[src/rtl/memory_stage.sv]
// memory_stage: pipeline memory stage with a two-state handshake FSM and a sticky ack-timeout flag
module memory_stage #(
  parameter int WIDTH = 24,
  parameter int REG_BITS = 4,
  parameter int TIMEOUT = 15
) (
  input  logic                clk,
  input  logic                rst,
  input  logic                valid_in,
  input  logic [WIDTH-1:0]    alu_result_in,
  input  logic [WIDTH-1:0]    write_data_in,
  input  logic [REG_BITS-1:0] write_register_in,
  input  logic                mem_read_in,
  input  logic                mem_write_in,
  input  logic                mem_reg_in,
  input  logic                reg_write_in,
  output logic                stall_out,
  output logic                mem_req,
  output logic                mem_we,
  output logic [WIDTH-1:0]    mem_addr,
  output logic [WIDTH-1:0]    mem_wdata,
  input  logic                mem_ack,
  input  logic [WIDTH-1:0]    mem_rdata,
  output logic [WIDTH-1:0]    read_data_out,
  output logic [WIDTH-1:0]    alu_result_out,
  output logic [REG_BITS-1:0] write_register_out,
  output logic                mem_reg_out,
  output logic                reg_write_out,
  output logic                valid_out,
  output logic                mem_error
);
  typedef enum logic {IDLE, ACCESS} state_t;
  localparam int CW = $clog2(TIMEOUT + 1);
  state_t state;
  logic [CW-1:0] cnt;
  logic [WIDTH-1:0] cap_alu, cap_wdata;
  logic [REG_BITS-1:0] cap_wreg;
  logic cap_rd, cap_wr, cap_mreg, cap_rw;
  logic mem_op, expire;
  assign mem_op = valid_in & (mem_read_in | mem_write_in);
  assign expire = cnt == CW'(TIMEOUT - 1);
  assign stall_out = (state == IDLE) ? mem_op : ~mem_ack;
  assign mem_req = state == ACCESS;
  assign mem_we = cap_wr;
  assign mem_addr = cap_alu;
  assign mem_wdata = cap_wdata;
  // FSM: pass ALU ops straight through, hold memory ops in ACCESS until ack or timeout
  always_ff @(posedge clk) begin
    if (rst) begin
      state <= IDLE;
      cnt <= '0;
      cap_alu <= '0;
      cap_wdata <= '0;
      cap_wreg <= '0;
      cap_rd <= 1'b0;
      cap_wr <= 1'b0;
      cap_mreg <= 1'b0;
      cap_rw <= 1'b0;
      read_data_out <= '0;
      alu_result_out <= '0;
      write_register_out <= '0;
      mem_reg_out <= 1'b0;
      reg_write_out <= 1'b0;
      valid_out <= 1'b0;
      mem_error <= 1'b0;
    end else if (state == IDLE) begin
      valid_out <= 1'b0;
      if (mem_op) begin
        state <= ACCESS;
        cnt <= '0;
        cap_alu <= alu_result_in;
        cap_wdata <= write_data_in;
        cap_wreg <= write_register_in;
        cap_rd <= mem_read_in;
        cap_wr <= mem_write_in;
        cap_mreg <= mem_reg_in;
        cap_rw <= reg_write_in;
      end else if (valid_in) begin
        alu_result_out <= alu_result_in;
        write_register_out <= write_register_in;
        mem_reg_out <= mem_reg_in;
        reg_write_out <= reg_write_in;
        read_data_out <= '0;
        valid_out <= 1'b1;
      end
    end else if (mem_ack | expire) begin
      state <= IDLE;
      alu_result_out <= cap_alu;
      write_register_out <= cap_wreg;
      mem_reg_out <= cap_mreg;
      reg_write_out <= mem_ack & cap_rw;
      read_data_out <= (mem_ack & cap_rd & ~cap_wr) ? mem_rdata : '0;
      valid_out <= 1'b1;
      mem_error <= mem_error | ~mem_ack;
    end else begin
      cnt <= cnt + 1'b1;
      valid_out <= 1'b0;
    end
  end
endmodule

[config.mk]
export PLATFORM = ihp-sg13g2
export DESIGN_NAME = memory_stage
export DESIGN_NICKNAME = d
export VERILOG_FILES = /design/src/rtl/memory_stage.sv
export SDC_FILE = /design/constraint.sdc
export NUM_CORES = 1
export LEC_CHECK = 0
export BUFFER_PORTS_ARGS = -buffer_cell sg13g2_buf_2
export CAP_MARGIN = 20
export CORE_UTILIZATION = 47
export DETAILED_ROUTE_END_ITERATION = 6
export PLACE_DENSITY = 0.82
export SYNTH_ARGS = -nofsm -noshare
export SYNTH_HDL_FRONTEND = slang
export SYNTH_SLANG_ARGS = --single-unit
[constraint.sdc]
create_clock -name clk -period 0.92 [get_ports clk]
set_input_delay 0.138 -clock clk [delete_from_list [all_inputs] [get_ports clk]]
set_output_delay 0.138 -clock clk [all_outputs]
set_load 0.005 [all_outputs]
[ihp-sg13g2_excerpts/config.mk]
# From ihp-sg13g2/config.mk (excerpt)
# A value set with ?= is a default, which the design's own settings replace.
export DONT_USE_CELLS += \
sg13g2_lgcp_1 \
sg13g2_sighold \
sg13g2_slgcp_1 \
sg13g2_dfrbp_2
export MIN_ROUTING_LAYER    ?= Metal2
export MAX_ROUTING_LAYER    ?= Metal5
[ihp-sg13g2_excerpts/tech.lef]
# From ihp-sg13g2/lef/sg13g2_tech.lef (excerpt)
LAYER Metal2
  TYPE ROUTING ;
  DIRECTION VERTICAL ;
  PITCH 0.48 ;
  WIDTH 0.20 ;
END Metal2
LAYER Metal3
  TYPE ROUTING ;
  DIRECTION HORIZONTAL ;
  PITCH 0.42 ;
  WIDTH 0.20 ;
END Metal3
LAYER Metal4
  TYPE ROUTING ;
  DIRECTION VERTICAL ;
  PITCH 0.48 ;
  WIDTH 0.20 ;
END Metal4
LAYER Metal5
  TYPE ROUTING ;
  DIRECTION HORIZONTAL ;
  PITCH 0.42 ;
  WIDTH 0.20 ;
END Metal5
# From ihp-sg13g2/lef/sg13g2_stdcell.lef (excerpt)
SITE CoreSite
  CLASS CORE ;
  SIZE 0.48 BY 3.78 ;
END CoreSite
[ihp-sg13g2_excerpts/setRC.tcl]
# From ihp-sg13g2/setRC.tcl (excerpt)
# Resistance in kohm and capacitance in pF, per um of wire. Final timing uses extracted values instead.
set_layer_rc -layer Metal2 -resistance 2.53519E-03 -capacitance 1.69121E-04
set_layer_rc -layer Metal3 -resistance 1.54329E-03 -capacitance 1.82832E-04
set_layer_rc -layer Metal4 -resistance 6.31424E-04 -capacitance 1.66454E-04
set_layer_rc -layer Metal5 -resistance 6.84051E-04 -capacitance 8.57431E-05
set_wire_rc -signal -resistance 2.07259E-03 -capacitance 1.73072E-04
set_wire_rc -clock -resistance 2.48603E-03 -capacitance 1.44812E-04
[ihp-sg13g2_excerpts/cells.lib]
/* Excerpt of the cell library that the flow read, with its values unchanged. Cells: for some kinds
   of gate, the type with the most total area after synthesis of the first run. Some cells of the
   worst setup path after layout of the first run are included. Some of that path's arcs have their
   delay table, with only the index points near the path's slews and loads. Of an arc's conditions,
   only those that set its delay on the path are kept. Everything else is left out. */
/* ihp-sg13g2/lib/sg13g2_stdcell_typ_1p20V_25C.lib */
library (sg13g2_stdcell_typ_1p20V_25C) {
  delay_model : table_lookup;
  capacitive_load_unit (1,pf);
  leakage_power_unit : "1pW";
  time_unit : "1ns";
  voltage_unit : "1V";
  nom_temperature : 25;
  nom_voltage : 1.2;
  operating_conditions (sg13g2_stdcell_typ_1p20V_25C) {
    process : 1;
    temperature : 25;
    voltage : 1.2;
  }
  lu_table_template (TIMING_DELAY_7x7ds1) {
    variable_1 : input_net_transition;
    variable_2 : total_output_net_capacitance;
  }
  cell (sg13g2_a21o_1) {
    area : 12.7008;
    pin (X) {
      direction : "output";
      function : "((A1*A2)+B1)";
      max_capacitance : 0.3;
      timing () {
        related_pin : "A1";
        timing_sense : positive_unate;
        timing_type : combinational;
        when : "!B1";
        cell_rise (TIMING_DELAY_7x7ds1) {
          index_1 ("0.0186, 0.0966, 0.174");
          index_2 ("0.001, 0.0234");
          values ( \
            "0.0807687, 0.15146", \
            "0.116643, 0.187459", \
            "0.142067, 0.214006" \
          );
        }
      }
    }
    pin (A1) {
      direction : "input";
      capacitance : 0.00271758;
    }
    pin (A2) {
      direction : "input";
      capacitance : 0.00280734;
    }
    pin (B1) {
      direction : "input";
      capacitance : 0.00263163;
    }
  }
  cell (sg13g2_a21oi_1) {
    area : 9.072;
    cell_leakage_power : 114.477;
    pin (Y) {
      direction : "output";
      function : "!((A1*A2)+B1)";
      max_capacitance : 0.3;
      timing () {
        related_pin : "A1";
        timing_sense : negative_unate;
        timing_type : combinational;
        cell_fall (TIMING_DELAY_7x7ds1) {
          index_1 ("0.0186, 0.0966");
          index_2 ("0.001, 0.0234");
          values ( \
            "0.0394872, 0.134277", \
            "0.0686326, 0.176287" \
          );
        }
      }
    }
    pin (A1) {
      direction : "input";
      capacitance : 0.00301392;
    }
    pin (A2) {
      direction : "input";
      capacitance : 0.00304949;
    }
    pin (B1) {
      direction : "input";
      capacitance : 0.00287829;
    }
  }
  cell (sg13g2_buf_2) {
    area : 9.072;
    pin (X) {
      direction : "output";
      function : "A";
      max_capacitance : 0.6;
      timing () {
        related_pin : "A";
        timing_sense : positive_unate;
        timing_type : combinational;
        cell_rise (TIMING_DELAY_7x7ds1) {
          index_1 ("0.0186, 0.0966");
          index_2 ("0.001, 0.0468");
          values ( \
            "0.0560683, 0.126202", \
            "0.0935084, 0.164723" \
          );
        }
      }
    }
    pin (A) {
      direction : "input";
      capacitance : 0.00261926;
    }
  }
  cell (sg13g2_buf_8) {
    area : 23.5872;
    pin (X) {
      direction : "output";
      function : "A";
      max_capacitance : 2.4;
      timing () {
        related_pin : "A";
        timing_sense : positive_unate;
        timing_type : combinational;
        cell_rise (TIMING_DELAY_7x7ds1) {
          index_1 ("0.0186, 0.0966");
          index_2 ("0.001, 0.1872");
          values ( \
            "0.0558704, 0.128711", \
            "0.0936785, 0.167695" \
          );
        }
      }
    }
    pin (A) {
      direction : "input";
      capacitance : 0.00856578;
    }
  }
  cell (sg13g2_dfrbpq_1) {
    area : 48.9888;
    cell_leakage_power : 510.516;
    pin (Q) {
      direction : "output";
      function : "IQ";
      max_capacitance : 0.3;
      timing () {
        related_pin : "CLK";
        timing_sense : non_unate;
        timing_type : rising_edge;
        cell_rise (TIMING_DELAY_7x7ds1) {
          index_1 ("0.0186, 0.0966, 0.174");
          index_2 ("0.001, 0.0234");
          values ( \
            "0.156312, 0.221556", \
            "0.193883, 0.259702", \
            "0.219552, 0.28525" \
          );
        }
      }
    }
    pin (CLK) {
      direction : "input";
      capacitance : 0.00276968;
    }
    pin (D) {
      direction : "input";
      capacitance : 0.00141962;
    }
    pin (RESET_B) {
      direction : "input";
      capacitance : 0.00508666;
    }
    ff (IQ,IQN) {
      clear : "RESET_B'";
      clocked_on : "CLK";
      next_state : "D";
    }
  }
  cell (sg13g2_mux2_1) {
    area : 18.144;
    cell_leakage_power : 246.339;
    pin (X) {
      direction : "output";
      function : "(!S*A0)+(S*A1)";
      max_capacitance : 0.3;
    }
    pin (A0) {
      direction : "input";
      capacitance : 0.00278055;
    }
    pin (A1) {
      direction : "input";
      capacitance : 0.00288461;
    }
    pin (S) {
      direction : "input";
      capacitance : 0.00505031;
    }
  }
  cell (sg13g2_nand2_1) {
    area : 7.2576;
    cell_leakage_power : 81.2456;
    pin (Y) {
      direction : "output";
      function : "!(A*B)";
      max_capacitance : 0.3;
    }
    pin (A) {
      direction : "input";
      capacitance : 0.00288593;
    }
    pin (B) {
      direction : "input";
      capacitance : 0.00297812;
    }
  }
  cell (sg13g2_nor2b_2) {
    area : 12.7008;
    pin (Y) {
      direction : "output";
      function : "!(A+!B_N)";
      max_capacitance : 0.6;
      timing () {
        related_pin : "B_N";
        timing_sense : positive_unate;
        timing_type : combinational;
        cell_rise (TIMING_DELAY_7x7ds1) {
          index_1 ("0.0186, 0.0966, 0.174");
          index_2 ("0.001, 0.0468");
          values ( \
            "0.0785573, 0.213982", \
            "0.116584, 0.252127", \
            "0.14183, 0.278166" \
          );
        }
      }
    }
    pin (A) {
      direction : "input";
      capacitance : 0.00567165;
    }
    pin (B_N) {
      direction : "input";
      capacitance : 0.00268047;
    }
  }
  cell (sg13g2_nor3_1) {
    area : 9.072;
    cell_leakage_power : 95.0841;
    pin (Y) {
      direction : "output";
      function : "!(A+B+C)";
      max_capacitance : 0.3;
      timing () {
        related_pin : "B";
        timing_sense : negative_unate;
        timing_type : combinational;
        cell_rise (TIMING_DELAY_7x7ds1) {
          index_1 ("0.0186, 0.0966");
          index_2 ("0.001, 0.0234");
          values ( \
            "0.0713288, 0.270165", \
            "0.0964829, 0.298894" \
          );
        }
      }
    }
    pin (A) {
      direction : "input";
      capacitance : 0.00301098;
    }
    pin (B) {
      direction : "input";
      capacitance : 0.00302226;
    }
    pin (C) {
      direction : "input";
      capacitance : 0.00289876;
    }
  }
}
The excerpt's cells in the synthesized netlist of the first run --
Cells by type:
- dfrbpq_1 | number 117, area 5731.7 µm²
- a21oi_1 | number 92, area 834.6 µm²
- nand2_1 | number 114, area 827.4 µm²
- nor3_1 | number 62, area 562.5 µm²
- mux2_1 | number 29, area 526.2 µm²
- a21o_1 | number 27, area 342.9 µm²
- buf_8 | number 7, area 165.1 µm²
- buf_2 | number 17, area 154.2 µm²
- nor2b_2 | number 3, area 38.1 µm²
- types not in the excerpt (18) | number 74, area 671.3 µm²
- all cells | number 542, area 9854.0 µm²

Worst setup path after layout of the first run, arc by arc --
Extracted parasitics: loads include the wires, and delays are computed at the effective capacitance, not at the whole load.
Start of the path: path type reg2reg, launch clock arrival 0.3620 ns
Arc by arc:
- dfrbpq_1 | arc CLK to Q, edge in and out rise to rise, input wire delay 0.0000 ns, input slew 0.0248 ns, load 0.0112 pF, arc delay 0.1891 ns
- nor2b_2 | arc B_N to Y, edge in and out rise to rise, input wire delay 0.0002 ns, input slew 0.0548 ns, load 0.0106 pF, arc delay 0.1244 ns
- a21o_1 | arc A1 to X, edge in and out rise to rise, input wire delay 0.0002 ns, input slew 0.0631 ns, load 0.0189 pF, arc delay 0.1577 ns
- buf_8 | arc A to X, edge in and out rise to rise, input wire delay 0.0004 ns, input slew 0.0886 ns, load 0.0492 pF, arc delay 0.1085 ns
- buf_2 | arc A to X, edge in and out rise to rise, input wire delay 0.0009 ns, input slew 0.0390 ns, load 0.0346 pF, arc delay 0.1171 ns
- a21oi_1 | arc A1 to Y, edge in and out rise to fall, input wire delay 0.0005 ns, input slew 0.0798 ns, load 0.0127 pF, arc delay 0.1170 ns
- nor3_1 | arc B to Y, edge in and out fall to rise, input wire delay 0.0003 ns, input slew 0.0963 ns, load 0.0088 pF, arc delay 0.1670 ns
At the end point: arrival time 1.3454 ns, data required time 1.1254 ns, path slack -0.2199 ns

==> flow_summary.rst, run 1 <==
.. list-table::
   :header-rows: 1

   * - Metric
     - Value
   * - Number of sinks on the clock net
     - roughly 120
   * - P&R area growth vs syn
     - 79.3%
   * - Overall overflow remaining after global route
     - 0
   * - Synth Warn #
     - 1
   * - CTS tree
     - done
   * - Worst r2r src
     - cnt[3]$_SDFFE_PP0P_
   * - Post-DR wirelength/cell
     - approximately 34 um
   * - Top_reg_cell synth
     - sg13g2_dfrbpq_1
   * - Metal2 WL
     - roughly 18000 um
   * - Post-route clock skew
     - 0.00545 ns
   * - Cell at the root of the clock tree
     - sg13g2_buf_8
   * - RSZ-0062 raised after global routing
     - true
   * - Sum of Metal4 wire segment lengths after detailed routing
     - 4270 um
   * - Worst relative slew slack
     - about 89%
   * - Via count normalized by instance count
     - between 6 and 7
   * - Antenna viol nets, final
     - 0
   * - Final Hold Slack
     - 0.0164 ns
   * - Reg clk slew, reported paths
     - ~0.030 ns
   * - Kind of critical path
     - flip-flop to flip-flop
   * - Total DRC errors in the routed layout
     - 0
   * - Worst hold-check path type
     - primary input to flip-flop
   * - Post-synthesis instance total
     - roughly 540
   * - R2r worst-path depth
     - 6
   * - Post-synthesis cell type with the largest combined area
     - sg13g2_dfrbpq_1
   * - Final nets
     - between 1000 and 1500
   * - Total negative setup slack
     - -14.14 ns
   * - Initial cell density of the core
     - between 40% and 50%
   * - Maximum root-to-sink buffer count
     - 3
   * - Cell Rows
     - 37
   * - Data arrival time of the worst path
     - around 1.4 ns
   * - Core box area
     - 20200 sq um
   * - Leak Pwr
     - between 300 and 400 nW
   * - Vias in the first global route
     - between 6000 and 7000
   * - Fraction of layout cells with a size suffix above 1
     - between 40% and 50%
   * - Clk Latency, worst-skew pair
     - about 0.36 ns
   * - Gr usage total
     - about an eighth
   * - Average footprint of a synthesized cell
     - about 18 sq um
   * - Hold Fails Final Rpt
     - 0
   * - Antenna violations before repair
     - 0
   * - Die Area
     - 32300 sq um
   * - Initial DRT Pass Iterations
     - 5
   * - Number of unique standard cell types used by synthesis
     - 27
   * - Post-DP HPWL
     - around 18000 um
   * - Number of H-tree branching levels
     - 5
   * - Data required time of the worst path
     - around 1.1 ns
   * - Detail Route Metal3 WL
     - roughly 13000 um
   * - Die extent in x
     - between 150 and 200 um
   * - Failing checks
     - fanout limit, setup timing
   * - Portion of synthesized cell area occupied by the leading cell type
     - approximately 58%
   * - Max Freq
     - between 0.8 and 0.9 GHz
   * - 1st-iter DRT viols
     - slightly above 700
   * - N_diodes
     - 0
   * - Final weighted congestion in routability-driven placement
     - 0.577
   * - Post-synthesis register bit count
     - between 100 and 150
   * - End point of the critical path
     - alu_result_out[17]$_SDFFE_PP0P_
   * - Total number of vias
     - around 6500
   * - Global-route wire length before repair
     - around 46000 um
   * - Final Setup Violations
     - about 120
   * - Area of the mapped netlist
     - approximately 10000 sq um
   * - Worst Tran Pin Value
     - between 0.2 and 0.3 ns
   * - Share of synthesized area occupied by flip-flops and latches
     - 58.2%
   * - Core occupancy in the finished layout
     - around 87%
   * - Overall die height
     - 180 um
   * - Sort of element at the end of the critical path
     - flip-flop
   * - Outcome
     - finished, violations left
   * - Share of the clock period used by the worst path
     - 124%
   * - Worst path slowest cell
     - sg13g2_dfrbpq_1
   * - Inserted Clock Buffers
     - just under 50
   * - Max-slew violations
     - 0
   * - Number of placed instances with taps included
     - 904
   * - Delay of the slowest critical-path stage
     - ~0.19 ns
   * - Max Cap Violations
     - 0
   * - Most frequent cell after synthesis
     - sg13g2_dfrbpq_1
   * - Non-Filler Instances
     - 1063
   * - Post-route total power
     - 0.0168 W
   * - Cell breakdown of the critical path
     - nor2b_2 > a21o_1 > buf_8 > buf_2 > a21oi_1 > nor3_1
   * - Tap Cells
     - 0
   * - Power density relative to cell area
     - between 900 and 1000 nW/um^2
   * - I/O pin total
     - 191
   * - CP Max Fanout
     - 6
   * - Wire length reported by the detailed router
     - between 30000 and 40000 um
   * - Fin worst setup slack
     - -0.220 ns
   * - Fin crit period
     - between 1 and 1.5 ns
   * - Number of max-fanout violations in the final report
     - 1
   * - Leading post-synthesis cells by cell area
     - sg13g2_dfrbpq_1 58%, sg13g2_a21oi_1 8.5%, sg13g2_nand2_1 8.4%
   * - Startpoint of the most critical setup path
     - cnt[3]$_SDFFE_PP0P_
   * - Hold path startpoint
     - mem_rdata[16]
   * - Pin count of the biggest net entering global routing
     - 17
   * - Setup slack on the worst flop-to-flop path
     - -0.22 ns
   * - Synth cell count leaders
     - 117 x sg13g2_dfrbpq_1, 114 x sg13g2_nand2_1, 92 x sg13g2_a21oi_1, 62 x sg13g2_nor3_1, 29 x sg13g2_mux2_1
   * - Worst-case vdd ir drop
     - approximately 0.026 V
   * - Nature of the critical path startpoint
     - flip-flop
   * - Count of input and output buffers
     - 190
   * - Worst R2R End
     - alu_result_out[17]$_SDFFE_PP0P_
[report_power, final]
group,internal [W],switching [W]
logic,0.00108,0.000955
registers,0.00724,0.000131
clock network,0.00518,0.00220
[metal layers]
layer   vias up  share of wire [%]  track usage [%]
Metal1     2870                  -                -
Metal2     3112                 51             34.2
Metal3      457                 37             17.2
Metal4       20                 12             1.62
Metal5        -               0.21                0
[critical path: cells and delay by family (launching register included)]
| family | cells | cell delay (ns) |
|---|---|---|
| AOI/OAI and AO/OA | 2 | 0.28 |
| buffers and inverters | 2 | 0.23 |
| DFF | 1 | 0.19 |
| and+or+nand+nor | 2 | 0.29 |
[cell type report]
class	count	area (sq um)
clock buffers	49	1500
flip-flops and latches	117	5740
fillers	512	2530
multi-input cells	373	4360
tie cells	117	849
clock inverters	11	59.9
repair buffers	392	5140
inverters	4	21.8
[placed cells by master (no fill, tap or decap), types with 41 or more instances in the layout]
cell                  count
sg13g2_buf_2            211
sg13g2_tiehi            117
sg13g2_dfrbpq_1         115
sg13g2_buf_8             79
sg13g2_dlygate4sd3_1     76
sg13g2_nand2_1           64
sg13g2_a21oi_2           53
sg13g2_nand2_2           51
sg13g2_buf_1             45
sg13g2_nor3_2            41
[worst min path at each step]
stage,to,slack [ns],cells after the start
after floorplan,cap_mreg$_SDFFE_PP0P_,0.24,2
after global placement,alu_result_out[19]$_SDFFE_PP0P_,0.28,2
after detailed placement,mem_reg_out$_SDFFE_PP0P_,0.28,2
after CTS,read_data_out[16]$_SDFFE_PP0P_,0.0009,3
after global routing,read_data_out[16]$_SDFFE_PP0P_,-0.003,3
final,read_data_out[16]$_SDFFE_PP0P_,0.02,3
[registers in the layout (all words and copies together) (netlist names), 4 cells and up]
| register | flops |
|---|---|
| cap_wreg | 4 |
| alu_result_out | 24 |
| write_register_out | 4 |
| cnt | 4 |
| mem_addr | 24 |
| read_data_out | 24 |
| mem_wdata | 24 |
[cell families after synthesis]
| group | after synthesis | synth area share, % |
|---|---|---|
| XOR/XNOR | 1 | 0.147 |
| buffers and inverters | 51 | 5.30 |
| multiplexers | 29 | 5.34 |
| AND/OR/NAND/NOR | 219 | 18.4 |
| AO/OA/AOI/OAI | 124 | 12.5 |
| flip-flops | 117 | 58.2 |
| other | 1 | 0.0737 |
[metrics by stage]
step	setup slack, ns	cell area [sq um]
CTS	-0.165	16700
global route	-0.324	17700
floorplan	-0.0350	10700
detailed placement	-0.124	13200
finish	-0.220	17700
global placement	-0.104	13200
[timing repair]
action                                 CTS  global route
endpoints found under the hold margin   76             0
setup buffers                           11            13
pin swaps                               22            71
setup endpoints to repair              100           117
gates resized for setup                 97           126
hold buffers                            76             0
(Power assumes the default switching activity.)
==> run 2, diff against run 1 <==
--- a/config.mk
+++ b/config.mk
@@ -9,6 +9,7 @@
 export CAP_MARGIN = 20
 export CORE_UTILIZATION = 47
 export DETAILED_ROUTE_END_ITERATION = 6
+export MAX_ROUTING_LAYER = Metal4
 export PLACE_DENSITY = 0.82
 export SYNTH_ARGS = -nofsm -noshare
 export SYNTH_HDL_FRONTEND = slang
==> flow_summary.rst, run 2 (same netlist as run 1, synthesis figures left out) <==
.. list-table::
   :header-rows: 1

   * - Metric
     - Value
   * - Reg clk slew, reported paths
     - 0.03 ns (about the same)
   * - Setup slack on the worst flop-to-flop path
     - -0.25 ns (-0.03 ns)
   * - Nature of the critical path startpoint
     - flip-flop
   * - Antenna violations before repair
     - 0 (unchanged)
   * - R2r worst-path depth
     - 8 (+2)
   * - Max Freq
     - 0.854 GHz (-2.6%)
   * - Leak Pwr
     - 388 nW (+0.44%)
   * - Min-Delay Endpoint
     - read_data_out[16]$_SDFFE_PP0P_
   * - Hold Path Cell Cnt
     - 3 (unchanged)
   * - Total negative setup slack
     - -14.22 ns (-0.0761 ns)
   * - Final weighted congestion in routability-driven placement
     - 0.726 (+26%)
   * - Maximum root-to-sink buffer count
     - 3 (unchanged)
   * - CP Max Fanout
     - 8 (+2)
   * - Fill cell instance count of the final layout
     - 521 (+1.8%)
   * - Fin worst setup slack
     - -0.251 ns (-0.0308 ns)
   * - Antenna viol nets, final
     - 0 (unchanged)
   * - Leading cell types in the layout, fill and taps excluded
     - 212 x sg13g2_buf_2, 117 x sg13g2_tiehi, 115 x sg13g2_dfrbpq_1
   * - CTS tree
     - done
   * - Post-route clock skew
     - 0.00586 ns (+0.000403 ns)
   * - Cell mode on critical path
     - sg13g2_buf_2
   * - Wire length reported by the detailed router
     - 36200 um (+0.40%)
   * - Hold Fails Final Rpt
     - 0 (unchanged)
   * - Worst hold-check path type
     - primary input to flip-flop
   * - Hold path startpoint
     - mem_rdata[16]
   * - Final nets
     - 1139 (+0.088%)
   * - 1st-iter DRT viols
     - 703 (-2.8%)
   * - Cell Rows
     - 37 (unchanged)
   * - Total number of vias
     - 6453 (-0.093%)
   * - Fraction of power spent switching nets
     - 19.7% (+0.12 points)
   * - Die extent in x
     - 180 um (unchanged)
   * - Fraction of layout cells with a size suffix above 1
     - 44.7% (about the same)
   * - Worst relative slew slack
     - 89.6% (+0.13 points)
   * - Fin crit period
     - 1.17 ns (+0.0308 ns)
   * - Max Cap Violations
     - 0 (unchanged)
   * - P&R area growth vs syn
     - 79.0%
   * - Outcome
     - finished, violations left
   * - Pin count of the biggest net entering global routing
     - 17 (unchanged)
   * - Power density relative to cell area
     - 953 nW/um^2 (+0.29%)
   * - Most frequent standard cell in the layout excluding fill and tap cells
     - sg13g2_buf_2
   * - Total DRC errors in the routed layout
     - 0 (unchanged)
   * - Delay of the slowest critical-path stage
     - 0.19 ns (about the same)
   * - Sort of element at the end of the critical path
     - flip-flop
   * - Final Setup Violations
     - 117 (unchanged)
   * - Kind of critical path
     - flip-flop to flip-flop
   * - Portion of total power attributed to sequential cells
     - 43.9% (about the same)
   * - Relative contribution of combinational cells to total power
     - 12.1% (about the same)
   * - Cell breakdown of the critical path
     - and2_2 > buf_2 > a21oi_2 > buf_2 > buf_8 > buf_16 > nor3_2 > nor3_1
   * - Data required time of the worst path
     - 1.12 ns (about the same)
   * - Inserted Clock Buffers
     - 49 (unchanged)
   * - Worst r2r src
     - cnt[2]$_SDFFE_PP0P_
   * - Initial cell density of the core
     - 48.8% (unchanged)
   * - Vias in the first global route
     - 6054 (+0.72%)
   * - Count of input and output buffers
     - 190 (unchanged)
   * - Share of the clock period used by the worst path
     - 127% (+3.3 points)
   * - Worst Tran Pin Value
     - 0.261 ns (-0.00314 ns)
   * - I/O pin total
     - 191 (unchanged)
   * - Cell at the root of the clock tree
     - sg13g2_buf_8
   * - Tap Cells
     - 0 (unchanged)
   * - Final Hold Slack
     - 0.0139 ns (-0.00256 ns)
   * - Clk Latency, worst-skew pair
     - 0.37 ns (about the same)
   * - Worst R2R End
     - alu_result_out[10]$_SDFFE_PP0P_
   * - Internal power
     - 0.0135 W (about the same)
   * - Number of max-fanout violations in the final report
     - 1 (unchanged)
   * - Max-slew violations
     - 0 (unchanged)
   * - Overall die height
     - 180 um (unchanged)
   * - N_diodes
     - 0 (unchanged)
   * - Clk pwr share
     - 44.1% (about the same)
   * - Die Area
     - 32300 sq um (unchanged)
   * - RSZ-0062 raised after global routing
     - true
   * - Via count normalized by instance count
     - 6.06 (-0.19%)
   * - Gr usage total
     - 17.6% (+4.9 points)
   * - Number of H-tree branching levels
     - 5 (unchanged)
   * - Overall overflow remaining after global route
     - 0 (unchanged)
   * - Number of sinks on the clock net
     - 117 (unchanged)
   * - Data arrival time of the worst path
     - 1.37 ns (+0.02 ns)
   * - Initial DRT Pass Iterations
     - 5 (unchanged)
   * - Post-DP HPWL
     - 18200 um (unchanged)
   * - Post-DR wirelength/cell
     - 34.0 um (+0.30%)
   * - P_sw
     - 0.00331 W (+0.72%)
   * - Core box area
     - 20200 sq um (unchanged)
   * - Worst path slowest cell
     - sg13g2_dfrbpq_1
   * - Failing checks
     - fanout limit, setup timing
   * - Worst-case vdd ir drop
     - 0.00851 V (-67%)
   * - Global-route wire length before repair
     - 45800 um (+0.14%)
[run 2: layout make-up]
cell class,instances,area (sq um),area share (%)
Sequential cell,117,5740,32.5
Timing Repair Buffer,393,5120,29.0
Multi-Input combinational cell,373,4350,24.7
Clock buffer,49,1500,8.53
Tie cell,117,849,4.81
Clock inverter,11,59.9,0.339
Inverter,4,21.8,0.123
[run 2: worst max-delay path by stage]
stage / from / endpoint / slack, ns / cells past startpoint
after global placement: mem_ack / alu_result_out[7]$_SDFFE_PP0P_ / -0.10 / 8
after global routing: cnt[1]$_SDFFE_PP0P_ / alu_result_out[10]$_SDFFE_PP0P_ / -0.33 / 8
final: cnt[2]$_SDFFE_PP0P_ / alu_result_out[10]$_SDFFE_PP0P_ / -0.25 / 8
after CTS: mem_req$_SDFF_PP0_ / stall_out / -0.17 / 5
after detailed placement: mem_ack / alu_result_out[18]$_SDFFE_PP0P_ / -0.12 / 8
after floorplan: mem_req$_SDFF_PP0_ / read_data_out[10]$_SDFFE_PP0P_ / -0.03 / 6
[run 2: timing repair]
item	in CTS	in global routing
setup buffers	11	14
gates resized for setup	97	122
hold buffers	76	0
endpoints found under the setup margin	100	117
pin swaps	22	74
endpoints found under the hold margin	76	0
[run 2: worst max-delay path: cells and delay by family, from the launching register on]
kind / cells / cell delay [ns]
buffers and inverters: 4 / 0.38
and+or+nand+nor: 3 / 0.29
DFF: 1 / 0.19
AOI/OAI and AO/OA: 1 / 0.12
[run 2: through the flow]
step / worst slack (ns) / area, sq um / total power [W] / utilization, % / std cells
final: -0.251 / 17600 / 0.0168 / 87.3 / 1064
after global routing: -0.327 / 17600 / 0.0172 / 87.3 / 1064
after CTS: -0.165 / 16700 / 0.0163 / 82.7 / 1051
after detailed placement: -0.124 / 13200 / 0.00863 / 65.3 / 904
after global placement: -0.104 / 13200 / 0.00860 / 65.3 / 904
after floorplan: -0.0350 / 10700 / 0.00795 / - / 658
[run 2: per-layer routing]
metal / track usage, % / vias up / wire [um] / part of all wire (%)
Metal1: - / 2874 / - / -
Metal2: 34.3 / 3112 / 18800 / 52
Metal3: 17.1 / 467 / 13400 / 37
Metal4: 1.61 / 0 / 3940 / 11
Metal5: - / - / 0 / 0
[run 2: power groups by stage]
stage / clock network (W) / logic [W] / registers (W)
6_report: 0.00741 / 0.00203 / 0.00738
5_1_grt: 0.00770 / 0.00214 / 0.00739
4_1_cts: 0.00727 / 0.00164 / 0.00735
3_5_place_dp: 0 / 0.00123 / 0.00740
3_3_place_gp: 0 / 0.00121 / 0.00739
2_1_floorplan: 0 / 0.000576 / 0.00738
==> run 3, diff against run 2 <==
--- a/config.mk
+++ b/config.mk
@@ -5,6 +5,7 @@
 export SDC_FILE = /design/constraint.sdc
 export NUM_CORES = 1
 export LEC_CHECK = 0
+export ABC_AREA = 1
 export BUFFER_PORTS_ARGS = -buffer_cell sg13g2_buf_2
 export CAP_MARGIN = 20
 export CORE_UTILIZATION = 47
==> flow_summary.rst, run 3 <==
.. list-table::
   :header-rows: 1

   * - Metric
     - Value
   * - Overall die height
     - 182 um (+1.4%)
   * - Worst Tran Pin Value
     - 0.169 ns (-0.0922 ns)
   * - Number of sinks on the clock net
     - 117 (unchanged)
   * - Pin count of the biggest net entering global routing
     - 17 (unchanged)
   * - Die extent in x
     - 182 um (+1.4%)
   * - P&R area growth vs syn
     - 75.1%
   * - I/O pin total
     - 191 (unchanged)
   * - Portion of synthesized cell area occupied by the leading cell type
     - 56.1% (-2.0 points)
   * - Failing checks
     - fanout limit, setup timing
   * - Post-route clock skew
     - 0.00386 ns (-0.00200 ns)
   * - Cell Rows
     - 38 (+2.7%)
   * - Worst path slowest cell
     - sg13g2_dfrbpq_2
   * - Global-route wire length before repair
     - 43800 um (-4.3%)
   * - Post-DP HPWL
     - 18600 um (+1.9%)
   * - Cell mode on critical path
     - sg13g2_buf_16
   * - Inserted Clock Buffers
     - 49 (unchanged)
   * - Leading cell types in the layout, fill and taps excluded
     - 212 x sg13g2_buf_2, 117 x sg13g2_tiehi, 115 x sg13g2_dfrbpq_1
   * - Kind of critical path
     - flip-flop to flip-flop
   * - Synth Warn #
     - 1 (unchanged)
   * - Antenna violations before repair
     - 0 (unchanged)
   * - Data required time of the worst path
     - 1.15 ns (+0.03 ns)
   * - Post-Place Worst Slack
     - -0.540 ns (-0.415 ns)
   * - Synth cell count leaders
     - 138 x sg13g2_nor2_1, 117 x sg13g2_dfrbpq_1, 93 x sg13g2_a21oi_1, 93 x sg13g2_nand2_1, 68 x sg13g2_inv_1
   * - Hold Fails Final Rpt
     - 0 (unchanged)
   * - Sort of element at the end of the critical path
     - flip-flop
   * - Max-slew violations
     - 0 (unchanged)
   * - Most frequent cell after synthesis
     - sg13g2_nor2_1
   * - Total number of vias
     - 6401 (-0.81%)
   * - Number of unique standard cell types used by synthesis
     - 21 (-22%)
   * - Final Hold Slack
     - 0.0557 ns (+0.0419 ns)
   * - Power density relative to cell area
     - 966 nW/um^2 (+1.4%)
   * - Fin worst setup slack
     - -0.239 ns (+0.0119 ns)
   * - Post-DR wirelength/cell
     - 25.0 um (-26%)
   * - Initial cell density of the core
     - 48.4% (-0.37 points)
   * - Final nets
     - 1274 (+12%)
   * - Post-synthesis register bit count
     - 117 (unchanged)
   * - Wire length reported by the detailed router
     - 30000 um (-17%)
   * - Reg clk slew, reported paths
     - 0.02 ns (about the same)
   * - Fin crit period
     - 1.16 ns (-0.0119 ns)
   * - Vias in the first global route
     - 6313 (+4.3%)
   * - Most frequent standard cell in the layout excluding fill and tap cells
     - sg13g2_buf_2
   * - Delay of the slowest critical-path stage
     - 0.20 ns (about the same)
   * - Core box area
     - 21100 sq um (+4.4%)
   * - Gr usage total
     - 15.9% (-1.8 points)
   * - Maximum root-to-sink buffer count
     - 3 (unchanged)
   * - Final instance area
     - 17900 sq um (+1.3%)
   * - Total placed instance area
     - 13700 sq um (+3.5%)
   * - Initial DRT Pass Iterations
     - 5 (unchanged)
   * - Average footprint of a synthesized cell
     - 14.9 sq um (-18%)
   * - Count of cell instances traversed by the critical path
     - 12 (+4)
   * - 1st-iter DRT viols
     - 471 (-33%)
   * - Number of buffer and inverter stages on the critical path
     - 6 (+2)
   * - Clk Latency, worst-skew pair
     - 0.36 ns (about the same)
   * - Total DRC errors in the routed layout
     - 0 (unchanged)
   * - Final weighted congestion in routability-driven placement
     - 0.704 (-3.1%)
   * - Overall overflow remaining after global route
     - 0 (unchanged)
   * - R2r worst-path depth
     - 12 (+4)
   * - N_diodes
     - 0 (unchanged)
   * - Count of input and output buffers
     - 190 (unchanged)
   * - Top_reg_cell synth
     - sg13g2_dfrbpq_1
   * - Number of H-tree branching levels
     - 5 (unchanged)
   * - CTS tree
     - done
   * - Hold Path Cell Cnt
     - 5 (+2)
   * - CP Max Fanout
     - 8 (unchanged)
   * - Cell at the root of the clock tree
     - sg13g2_buf_8
   * - Post-synthesis instance total
     - 685 (+26%)
   * - Cell family with most CP delay
     - buffers and inverters
   * - Worst relative slew slack
     - 93.3% (+3.7 points)
   * - Share of the clock period used by the worst path
     - 126% (-1.3 points)
   * - Outcome
     - finished, violations left
   * - Data arrival time of the worst path
     - 1.38 ns (about the same)
   * - Leak Pwr
     - 420 nW (+8.1%)
   * - Post-synthesis cell type with the largest combined area
     - sg13g2_dfrbpq_1
   * - RSZ-0062 raised after global routing
     - true
   * - Via count normalized by instance count
     - 5.34 (-12%)
   * - Leading post-synthesis cells by cell area
     - sg13g2_dfrbpq_1 56%, sg13g2_nor2_1 9.8%, sg13g2_a21oi_1 8.3%
   * - Nature of the critical path startpoint
     - flip-flop
   * - Max Cap Violations
     - 0 (unchanged)
   * - Die Area
     - 33300 sq um (+2.9%)
   * - Number of max-fanout violations in the final report
     - 1 (unchanged)
   * - Cell breakdown of the critical path
     - inv_4 > nand2_2 > nor2_2 > buf_1 > a21oi_2 > buf_8 > buf_16 > buf_16 > buf_16 > nand3_1 > nand2_1 > nor2_1
   * - Antenna viol nets, final
     - 0 (unchanged)
   * - Worst hold-check path type
     - primary input to flip-flop
   * - Final Setup Violations
     - 116 (-0.85%)
   * - Share of synthesized area occupied by flip-flops and latches
     - 56.1% (-2.0 points)
   * - Fraction of layout cells with a size suffix above 1
     - 33.7% (-11 points)
   * - Tap Cells
     - 0 (unchanged)
   * - Area of the mapped netlist
     - 10200 sq um (+3.6%)
   * - Worst-case vdd ir drop
     - 0.0189 V (+120%)
   * - Max Freq
     - 0.863 GHz (+1.0%)
[run 3: changes by cell type after synthesis, sizes merged, moves of 27 or more]
cell | previous run | this run
a21o | 27 | 0
and2 | 27 | 0
inv | 4 | 70
mux2 | 29 | 0
nand3 | 5 | 55
nor2 | 1 | 139
nor3 | 62 | 2
o21ai | 2 | 56
[run 3: logic make-up after synthesis]
| family | Yosys count | share of synthesized area (%) |
|---|---|---|
| other | 1 | 0.0711 |
| buffers and inverters | 120 | 8.00 |
| DFF | 117 | 56.1 |
| AOI/OAI and AO/OA | 151 | 13.5 |
| and+or+nand+nor | 296 | 22.3 |
[run 3: stage by stage]
| step | setup TNS, ns | total power [W] | util [%] | instances |
|---|---|---|---|---|
| finish | -15.18 | 0.0173 | 84.7 | 1199 |
| global route | -22.84 | 0.0178 | 84.7 | 1199 |
| CTS | -12.78 | 0.0169 | 81.8 | 1190 |
| detailed placement | -22.38 | 0.00921 | 64.8 | 1056 |
| global placement | -7.36 | 0.00916 | 64.7 | 1053 |
| floorplan | -1.72 | 0.00838 | - | 801 |
[run 3: final timing paths]
path | startpoint | endpoint | slack (ns)
worst max-delay path | mem_req$_SDFF_PP0_ | alu_result_out[11]$_SDFFE_PP0P_ | -0.24
worst min-delay path | mem_rdata[4] | read_data_out[4]$_SDFFE_PP0P_ | 0.06
worst max register to register | mem_req$_SDFF_PP0_ | alu_result_out[11]$_SDFFE_PP0P_ | -0.24
worst min register to register | read_data_out[7]$_SDFFE_PP0P_ | read_data_out[7]$_SDFFE_PP0P_ | 0.29
[run 3: cell type report]
type,count,area [sq um]
Tie cell,117,849
Timing Repair Buffer,388,5430
Multi-Input combinational cell,447,3890
Inverter,70,408
Fill cell,655,3220
Clock inverter,11,59.9
Sequential cell,117,5740
Clock buffer,49,1500
[run 3: power by group]
part / switching (W) / internal [W]
Clock: 0.00203 / 0.00518
Sequential: 0.000188 / 0.00742
Combinational: 0.00106 / 0.00139
Total: 0.00328 / 0.0140
[run 3: layer usage]
layer / share of wire, % / global-route usage [%] / wire, um
Metal5: 0 / - / 0
Metal4: 5.9 / 0.716 / 1760
Metal3: 37 / 15.4 / 11100
Metal2: 57 / 31.6 / 17200
[run 3: worst register-to-register path, stage delays in order (launching register included)]
cell and delay, ns:
sg13g2_dfrbpq_2 0.20, sg13g2_inv_4 0.04, sg13g2_nand2_2 0.05, sg13g2_nor2_2 0.09, sg13g2_buf_1 0.09, sg13g2_a21oi_2 0.04
sg13g2_buf_8 0.10, sg13g2_buf_16 0.08, sg13g2_buf_16 0.07, sg13g2_buf_16 0.07, sg13g2_nand3_1 0.04, sg13g2_nand2_1 0.08
sg13g2_nor2_1 0.10
[run 3: repair_timing]
action	CTS	global route
gates cloned	0	0
hold endpoints to repair	54	0
hold buffers	54	0
setup buffers	21	12
endpoints found under the setup margin	111	116
pin swaps	15	35
resized for setup	116	75
